--- src/rtl/spike_time_encoder.sv ---
// Time-to-first-spike encoder: latches a volley of W-bit values and emits one
// falling edge per channel at t == value within a 2^W-cycle gamma, then recovers.
module spike_time_encoder #(
   parameter int N = 8,
   parameter int W = 3
) (
   input  logic           clk,
   input  logic           rst,
   input  logic           in_valid,
   output logic           in_ready,
   input  logic [N*W-1:0] in_values,
   output logic [0:N-1]   spike_out,
   output logic           gamma_start,
   output logic           done
);

   typedef enum logic [1:0] {IDLE, RUN, RECOVER} state_t;

   // All-ones doubles as the last gamma tick and the "no spike" code.
   localparam logic [W-1:0] T_MAX = '1;

   state_t         state_q, state_d;
   logic [W-1:0]   t_q, t_d;
   logic           ready_q, ready_d;
   logic [W-1:0]   v_q [N];
   logic [W-1:0]   v_d [N];

   always_comb begin
      state_d = state_q;
      t_d     = t_q;
      for (int i = 0; i < N; i++) v_d[i] = v_q[i];

      case (state_q)
         IDLE: begin
            if (in_valid && ready_q) begin
               state_d = RUN;
               t_d     = '0;
               for (int i = 0; i < N; i++) v_d[i] = in_values[i*W +: W];
            end
         end
         RUN: begin
            t_d = t_q + 1'b1;
            if (t_q == T_MAX) state_d = RECOVER;
         end
         RECOVER: state_d = IDLE;
         default: state_d = IDLE;
      endcase

      // Registered so that in_ready stays low in the cycle following a reset edge.
      ready_d = (state_d == IDLE);
   end

   // NOTE: sequential state uses non-blocking assignments so every flop samples pre-edge values.
   always_ff @(posedge clk) begin
      if (rst) begin
         state_q <= IDLE;
         t_q     <= '0;
         ready_q <= 1'b0;
         // NOTE: value registers are reset to the no-spike code, so a stale volley never leaks out.
         for (int i = 0; i < N; i++) v_q[i] <= T_MAX;
      end else begin
         state_q <= state_d;
         t_q     <= t_d;
         ready_q <= ready_d;
         for (int i = 0; i < N; i++) v_q[i] <= v_d[i];
      end
   end

   always_comb begin
      spike_out = '1;
      if (state_q == RUN) begin
         for (int i = 0; i < N; i++) begin
            if ((v_q[i] != T_MAX) && (v_q[i] <= t_q)) spike_out[i] = 1'b0;
         end
      end
   end

   assign in_ready    = ready_q;
   assign gamma_start = (state_q == RUN) && (t_q == '0);
   assign done        = (state_q == RECOVER);

endmodule

--- config.mk ---
export PLATFORM = ihp-sg13g2
export DESIGN_NAME = spike_time_encoder
export DESIGN_NICKNAME = d
export VERILOG_FILES = /design/src/rtl/spike_time_encoder.sv
export SDC_FILE = /design/constraint.sdc
export NUM_CORES = 1
export LEC_CHECK = 0
export ABC_AREA = 0
export BUFFER_PORTS_ARGS = -buffer_cell sg13g2_buf_2
export CORE_ASPECT_RATIO = 1.75
export CORE_MARGIN = 20
export CORE_UTILIZATION = 40
export DETAILED_ROUTE_END_ITERATION = 7
export HOLD_SLACK_MARGIN = 0.02
export PLACE_DENSITY = 0.58
export SYNTH_ARGS = -nofsm -noshare
export SYNTH_HDL_FRONTEND = slang
export SYNTH_SLANG_ARGS = --single-unit
export TNS_END_PERCENT = 100
--- constraint.sdc ---
create_clock -name clk -period 3.1 [get_ports clk]
set_clock_uncertainty 0.1 [all_clocks]
set_input_delay 0 -clock clk [delete_from_list [all_inputs] [get_ports clk]]
set_output_delay 0 -clock clk [all_outputs]
set_load 0.02 [all_outputs]
==> impl_metrics.ini, run 1 <==
[logic_synthesis]
ys_types = 20
synth.yosys.seq_area_share = 0.492
netlist_area_um2 = 2980
yosysTopAreaCell = dfrbpq_1
synth_seq_cells = 30
synth_area_leaders = dfrbpq_1 49%, mux2_1 15%, or2_1 9.1%, o21ai_1 5.2%, a21oi_1 4.0%
synth.avg_cell_area_um2 = 16.9
ys_warn_count = 1
synth_top_cell_area_share = 0.492
synthCells = 177

[drt]
drt-initial-drc-count = 52
drc = 0
route.metal3.wl_um = 2420
drt-pass1-iter-count = 4
metal2_length_um = 3610
metal4_length_um = 85
via_per_inst = 5.15
avgRoutedWirePerCell_um = 21.7
num_vias = 1452
routed_wl_um = 6120
ant_nets = 0

[power]
power_uw = 819
p_leak_uw = 0.214
p_per_area_nw_per_um2 = 201
peakVddDrop_mv = 1.49

[place]
place_congestion = 0.498
io_buffers = 37
hpwlAfterDp_um = 4760

[sta]
whs_ns = 0.0366
worst_pin_slew_ns = 0.346
period_minus_slack_ns = 1.40
clock.fmax_mhz = 714
max_slew_margin = 0.862
hold_viol_final = 0
slew_viol_final = 0
rsz0062_at_grt = false
tns_ns = 0
drv_fanout = 0
period_share = 0.452
finalSetupViolations = 0

[clock_network]
cts_tree = done
clk_pin_slew_ns = 0.04
h-tree-depth = 3
cts_sinks = 30
cts_root_buffer = buf_4
clk-insertion-delay-late_ns = 0.22
clock_path_buffers = 2
cts_setup_buffers = 0
cts.hold.buffers_added = 25
ctsResizeCount = 0
cts_buffers = 9

[cells_and_area]
area_delta_synth_final_pct = 36.8
drive_gt1_frac = 0.163
n_antenna_cell = 0
layout.nets = 309

[setup_path]
crit_arrival_ns = 1.40
reg2reg_from = state_q[0]$_SDFF_PP0_
cp-endpoint = v_q[1][0]$_SDFFE_PP1P_
cp-startpoint = state_q[0]$_SDFF_PP0_
r2r_setup_slack_ns = 1.70
r2r_cells = 5
regToRegEndpoint = v_q[1][0]$_SDFFE_PP1P_
cp.required_ns = 3.10
cp_max_fo = 6
path_class = register to register
worstSetupEndpointType = register
start_kind = register

[global_routing]
grt_util_metal3 = 0.0787
grt_pass1_wl_um = 9580
antenna_found_initial = 0
grt_use_metal2 = 0.154
overflow = 0
grt_usage = 0.0558
grt_max_degree = 9
grtUsagemetal4 = 0
grt_pass1_vias = 1489
busiest_layer = Metal2

[die]
tap_cells = 0
initial_utilization = 0.420
die_w_um = 105
fp.coreArea_um2 = 7100
die_h_um = 154
ioPinCount = 38
row_count = 29
die_area_um2 = 16200

[flow_run]
max_cap_viol_count = 0

[min_path]
hp-class = input pin to register
min_from = in_valid

[status]
status = finished, final reports clean
## power by group
| group | switching, uW | internal, uW | total [uW] |
|---|---|---|---|
| Sequential | 9.67 | 509 | 519 |
| Clock | 95.4 | 108 | 203 |
| Combinational | 39.3 | 58.2 | 97.6 |
| Total | 144 | 675 | 819 |
## worst min-delay path by stage
stage	slack, ns	endpoint	depth (start not counted)
2_1_floorplan	0.09	v_q[0][0]$_SDFFE_PP1P_	2
3_3_place_gp	0.09	v_q[1][0]$_SDFFE_PP1P_	2
3_5_place_dp	0.1	v_q[1][0]$_SDFFE_PP1P_	2
4_1_cts	0.03	in_ready$_SDFF_PP0_	4
5_1_grt	0.06	in_ready$_SDFF_PP0_	4
6_report	0.04	in_ready$_SDFF_PP0_	4
## cell usage after synthesis
library cell / number
or2_1: 30
nand2b_1: 8
nor2_1: 14
nand2_1: 7
tiehi: 1
inv_1: 4
nand3_1: 5
a22oi_1: 4
nor2b_1: 2
nor3_1: 3
o21ai_1: 17
buf_1: 6
xnor2_1: 1
dfrbpq_1: 30
mux2_1: 24
buf_4: 2
a221oi_1: 1
buf_2: 3
a21oi_1: 13
and2_1: 2
## layout by cell type (no fill, tap or decap), drive strengths merged
cell type	n
and2	2
nor2b	2
buf	60
nand2	7
inv	6
nor2	14
a21oi	13
tiehi	30
o21ai	17
xnor2	1
nand2b	8
mux2	24
or2	30
a22oi	4
a221oi	1
dfrbpq	30
dlygate4sd3	25
nand3	5
nor3	3
## layer usage
layer	part of all wire	up-vias
Metal1	-	803
Metal2	0.59	627
Metal3	0.40	22
Metal4	0.014	0
Metal5	0	-
## cells by family (layout without fill, tap and decap cells)
family	after synthesis	in the layout	synth area share
simple gates	71	71	0.203
mux	24	24	0.146
other cells	1	30	0.00243
flops	30	30	0.492
compound gates	35	35	0.111
buf+inv	15	91	0.0407
xor+xnor	1	1	0.00486
## area by class of cell
cell class,instances,area [um2]
tie cells,30,218
inverters,4,21.8
flip-flops and latches,30,1470
clock buffers,9,131
fillers,402,3020
multi-input cells,131,1390
clock inverters,2,10.9
repair buffers,76,846
## flip-flops by register name, indices dropped and copies added, names as in the netlist
name,cells
in_ready,1
t_q,3
v_q,24
state_q,2
## critical path: stages, from the launching register on
cell and delay, ns:
dfrbpq_1 0.20, nor2_1 0.07, nand3_1 0.25, mux2_1 0.19, or2_1 0.10, dlygate4sd3_1 0.38
## metrics by stage
step / std cells / worst slack (ns) / area (um2) / util
global placement: 246 / 1.76 / 3530 / 0.497
detailed placement: 246 / 1.71 / 3530 / 0.497
finish: 282 / 1.70 / 4080 / 0.575
global route: 282 / 1.57 / 4080 / 0.575
floorplan: 206 / 2.10 / 3200 / -
CTS: 282 / 1.68 / 4080 / 0.575
Power figures use the tool's default switching activity.
==> run 2, diff against run 1 <==
- ABC_AREA: 0 -> 1
- PLACE_DENSITY: 0.58 -> 0.57
- clock period: 3.1 -> 1.4 ns (I/O delays scaled with it)
==> run 2 against run 1 <==
Critical endpoint is now v_q[0][1]$_SDFFE_PP1P_. First-iteration DRC count is 19% higher. Global-route usage down 0.59 points. Non-clock buffer count increased by 3. Hold slack better by 0.051 ns. Area after synthesis rose by 8.9%.
==> impl_metrics.ini, run 2 <==
[sta]
hold_viol_final = 0
rsz0062_at_grt = false
period_share = 0.957
slew_viol_final = 0
clock.fmax_mhz = 746
period_minus_slack_ns = 1.34
tns_ns = 0
drv_fanout = 0
finalSetupViolations = 0
worst_pin_slew_ns = 0.239
max_slew_margin = 0.905
whs_ns = 0.0878

[setup_path]
worstSetupEndpointType = register
crit_slowest_cell = dlygate4sd3_1
r2r_setup_slack_ns = 0.11
regToRegEndpoint = v_q[0][11]$_SDFFE_PP1P_
cp_max_fo = 8
cp-startpoint = rst
start_kind = input pin
cp.required_ns = 1.40
r2r_cells = 6
path_class = input pin to register
reg2reg_from = state_q[0]$_SDFF_PP0_
path_cells = dlygate4sd3_1 -> buf_2 -> buf_2 -> buf_1 -> a21oi_2 -> o21ai_1 -> dlygate4sd3_1
crit_arrival_ns = 1.34
cp_slowest_stage_delay_ns = 0.38

[logic_synthesis]
synth_area_leaders = dfrbpq_1 45%, a21oi_2 11%, o21ai_1 8.1%, inv_1 6.0%, a21oi_1 5.9%
netlist_area_um2 = 3250
yosysMostFrequentCell = inv_1
yosys-top-cells-count = 36 x inv_1, 30 x dfrbpq_1, 29 x o21ai_1, 24 x a21oi_2, 23 x nand2_1
synth.yosys.seq_area_share = 0.452
yosysTopAreaCell = dfrbpq_1
synth_top_cell_area_share = 0.452
synth_seq_cells = 30
synthCells = 209
ys_warn_count = 1
synth.avg_cell_area_um2 = 15.5
synth_flop_cell = dfrbpq_1
ys_types = 21

[cells_and_area]
n_antenna_cell = 0
stdcell_area_um2 = 4200
drive_gt1_frac = 0.265
mostFrequentLayoutCell = buf_2
layout.nets = 344
fin_cells = 317
area_delta_synth_final_pct = 29.1
final_cell_mix = 41 x buf_2, 38 x inv_1, 30 x dfrbpq_1, 30 x tiehi, 29 x o21ai_1
largest_reg_flops = 24
fill_cells = 465
top_regs = v_q (24), t_q (3), state_q (2)
top_register = v_q

[drt]
routed_wl_um = 5800
drc = 0
num_vias = 1481
drt-initial-drc-count = 62
via_per_inst = 4.67
drt-pass1-iter-count = 4
ant_nets = 0
avgRoutedWirePerCell_um = 18.3

[power]
p_sw_uw = 345
p_per_area_nw_per_um2 = 444
seq_power_share = 0.641
power.internal_uw = 1520
clockPowerShare = 0.237
swShare = 0.185
p_leak_uw = 0.239
peakVddDrop_mv = 3.72
pwr-share-comb = 0.122

[clock_network]
clock_path_buffers = 2
h-tree-depth = 3
cts_root_buffer = buf_4
cts_tree = done
cts_setup_buffers = 0
cts_buffers = 9
cts_sinks = 30
clk-insertion-delay-late_ns = 0.22
clk_pin_slew_ns = 0.04

[global_routing]
grt_pass1_wl_um = 9200
grt_pass1_vias = 1550
grt_max_degree = 9
overflow = 0
grt_usage = 0.0499
antenna_found_initial = 0

[min_path]
min_from = in_valid
worstHoldPathCells = 6
hp-class = input pin to register
whs_endpoint = t_q[1]$_SDFFE_PP0P_

[die]
ioPinCount = 38
tap_cells = 0
row_count = 30
die_h_um = 159
fp.coreArea_um2 = 7670
die_area_um2 = 17200
die_w_um = 108
initial_utilization = 0.423

[place]
dp.cells = 278
place_congestion = 0.503
hpwlAfterDp_um = 4260
place_area_um2 = 3600
io_buffers = 37

[status]
status = finished, final reports clean

[flow_run]
max_cap_viol_count = 0
run 2: cell count changes in the layout (fill, tap and decap cells not counted), moves of 12 or more:
cell | before | now
inv_1 | 6 | 38
or2_1 | 30 | 0
a21oi_2 | 0 | 24
mux2_1 | 24 | 0
nand2_1 | 7 | 23
o21ai_1 | 17 | 29
run 2: how the worst max path moves through the flow:
stage | to | slack [ns] | depth (start not counted)
3_5_place_dp | v_q[1][11]$_SDFFE_PP1P_ | 0.29 | 6
6_report | v_q[0][1]$_SDFFE_PP1P_ | 0.06 | 7
5_1_grt | v_q[0][1]$_SDFFE_PP1P_ | 0.009 | 7
2_1_floorplan | v_q[1][10]$_SDFFE_PP1P_ | 0.54 | 7
3_3_place_gp | v_q[0][10]$_SDFFE_PP1P_ | 0.32 | 5
4_1_cts | v_q[0][11]$_SDFFE_PP1P_ | 0.05 | 6
run 2: through the flow:
stage	setup WS, ns	utilization	power (uW)
finish	0.0604	0.547	1860
global route	0.00931	0.547	1950
detailed placement	0.289	0.469	1380
global placement	0.323	0.469	1380
floorplan	0.538	-	1360
CTS	0.0483	0.547	1880
run 2: power groups by stage:
stage | combinational [uW] | clock [uW] | sequential (uW)
after global placement | 176 | 0 | 1200
after floorplan | 163 | 0 | 1200
after CTS | 226 | 458 | 1190
after detailed placement | 177 | 0 | 1200
final | 227 | 441 | 1190
after global routing | 253 | 496 | 1200
run 2: layout make-up:
cell class | instances | area (um2) | share of cell area
flip-flops and latches | 30 | 1470 | 0.350
repair buffers | 79 | 902 | 0.215
multi-input cells | 126 | 1230 | 0.294
clock inverters | 2 | 10.9 | 0.00259
inverters | 41 | 232 | 0.0553
clock buffers | 9 | 131 | 0.0311
tie cells | 30 | 218 | 0.0519
run 2: cell families (layout without fill, tap and decap cells):
group           after synthesis  in the layout  synth area share
buf+inv                      52            131             0.166
compound gates               75             75             0.250
flops                        30             30             0.452
simple gates                 51             51             0.130
other cells                   1             30           0.00223
run 2: per-layer routing:
metal	part of all wire	track usage	wire (um)	up-vias
Metal1	-	-	-	880
Metal2	0.61	0.143	3510	593
Metal3	0.38	0.0667	2210	8
Metal4	0.013	0	76	0
Metal5	0	0	0	-
run 2: critical path, delay by kind of cell:
kind	cells	cell delay [ns]
AO/OA/AOI/OAI	2	0.11
buffers and inverters	5	1.22
run 2: what timing repair did:
item                                   in CTS  in global routing
hold buffers                               28                  0
setup endpoints to repair                   0                  1
gates resized for setup                     0                  1
endpoints found under the hold margin      24                  0
==> run 3, diff against run 2 <==
- SETUP_SLACK_MARGIN: unset -> 0.3
==> run 3 against run 2 <==
Sequential cell count unchanged. Global-route usage about the same. Sequential share of layout area decreased by 1.4 points. Critical path type is now register to primary output. Non-clock buffer count increased by 16. Sequential power about the same. Critical path depth unchanged. Final cell count increased by 5.0%. First-iteration DRC count increased by 9.7%. Hold slack improved by 0.14 ns. Routed wire length increased by 5.0%. Maximum frequency increased by 26%. Core utilization increased by 2.6 points.
==> impl_metrics.ini, run 3 (synthesis results as in run 2) <==
[clock_network]
clock_path_buffers = 2
h-tree-depth = 3
clk-insertion-delay-late_ns = 0.22
cts_tree = done
cts_sinks = 30
cts_buffers = 9
clk_pin_slew_ns = 0.04
cts_root_buffer = buf_4

[setup_path]
worstSetupEndpointType = primary output
reg2reg_from = state_q[0]$_SDFF_PP0_
crit_arrival_ns = 0.97
start_kind = register
path_class = register to primary output
cp.required_ns = 1.30
regToRegEndpoint = v_q[0][5]$_SDFFE_PP1P_
r2r_cells = 6
cp_max_fo = 3
r2r_setup_slack_ns = 0.41

[die]
tap_cells = 0
fp.coreArea_um2 = 7670
ioPinCount = 38
initial_utilization = 0.423
die_w_um = 108
die_h_um = 159
row_count = 30
die_area_um2 = 17200

[sta]
worst_pin_slew_ns = 0.242
finalSetupViolations = 0
hold_viol_final = 0
period_minus_slack_ns = 1.07
period_share = 0.762
tns_ns = 0
drv_fanout = 0
rsz0062_at_grt = true
clock.fmax_mhz = 938
slew_viol_final = 0
max_slew_margin = 0.903

[drt]
num_vias = 1581
routed_wl_um = 6090
drt-initial-drc-count = 68
ant_nets = 0
avgRoutedWirePerCell_um = 18.3
drc = 0
via_per_inst = 4.75
drt-pass1-iter-count = 4

[power]
p_per_area_nw_per_um2 = 428
peakVddDrop_mv = 2.38
p_leak_uw = 0.228
power_uw = 1880

[cells_and_area]
final_cell_mix = 45 x buf_2, 37 x inv_1, 30 x tiehi
n_antenna_cell = 0
drive_gt1_frac = 0.303
top_regs = v_q (24), t_q (3), state_q (2)
fill_cells = 463
largest_reg_flops = 24
layout.nets = 360
top_register = v_q
mostFrequentLayoutCell = buf_2
area_delta_synth_final_pct = 35.3

[flow_run]
max_cap_viol_count = 0

[global_routing]
antenna_found_initial = 0
grt_usage = 0.0503
overflow = 0
grt_max_degree = 9
grt_pass1_wl_um = 9290
grt_pass1_vias = 1559

[place]
hpwlAfterDp_um = 4260
place_congestion = 0.503
io_buffers = 37

[min_path]
whs_endpoint = v_q[1][1]$_SDFFE_PP1P_
hp-class = input pin to register
worstHoldPathCells = 4
min_from = in_values[13]

[status]
status = finished, final reports clean
[run 3: repair_timing]
item / in CTS / in global routing
pin swaps: 1 / 6
endpoints found under the hold margin: 24 / 0
setup buffers: 3 / 15
gates resized for setup: 8 / 17
setup endpoints to repair: 12 / 26
hold buffers: 26 / 0
[run 3: final cells by class]
cell class	count	area, um2	area share
Inverter	41	249	0.0565
Timing Repair Buffer	95	1060	0.242
Sequential cell	30	1480	0.336
Multi-Input combinational cell	126	1250	0.284
Tie cell	30	218	0.0495
Clock buffer	9	131	0.0297
Clock inverter	2	10.9	0.00248
[run 3: per-stage QoR]
| stage | area (um2) | utilization | instances | setup WS, ns | hold WS [ns] |
|---|---|---|---|---|---|
| 2_1_floorplan | 3460 | - | 238 | 0.538 | 0.00980 |
| 3_3_place_gp | 3600 | 0.469 | 278 | 0.323 | 0.0747 |
| 3_5_place_dp | 3600 | 0.469 | 278 | 0.289 | 0.0763 |
| 4_1_cts | 4210 | 0.548 | 318 | 0.305 | 0.214 |
| 5_1_grt | 4400 | 0.573 | 333 | 0.260 | 0.210 |
| 6_report | 4400 | 0.573 | 333 | 0.333 | 0.224 |
[run 3: worst max path at each step]
| stage | startpoint | end | depth (start not counted) |
|---|---|---|---|
| after global placement | state_q[0]$_SDFF_PP0_ | v_q[0][10]$_SDFFE_PP1P_ | 5 |
| after CTS | t_q[0]$_SDFFE_PP0P_ | spike_out[3] | 6 |
| after floorplan | in_ready$_SDFF_PP0_ | v_q[1][10]$_SDFFE_PP1P_ | 7 |
| after global routing | state_q[1]$_SDFF_PP0_ | spike_out[0] | 7 |
| after detailed placement | state_q[0]$_SDFF_PP0_ | v_q[1][11]$_SDFFE_PP1P_ | 6 |
| final | state_q[1]$_SDFF_PP0_ | spike_out[0] | 7 |
[run 3: metal layers]
| layer | vias to the layer above | global-route usage | wire length, um |
|---|---|---|---|
| Metal4 | 0 | 0 | 116 |
| Metal5 | - | 0 | 0 |
| Metal2 | 649 | 0.144 | 3710 |
| Metal3 | 19 | 0.0673 | 2260 |
| Metal1 | 913 | - | - |
[run 3: critical path: stages (launching register included)]
cell      delay (ns)
dfrbpq_2        0.20
inv_4           0.03
nand2_2         0.07
buf_8           0.10
buf_8           0.07
o21ai_1         0.10
nand2_1         0.07
buf_2           0.10
[run 3: power by group]
group,switching (uW),internal [uW]
clock network,202,239
registers,34.1,1160
logic,116,131
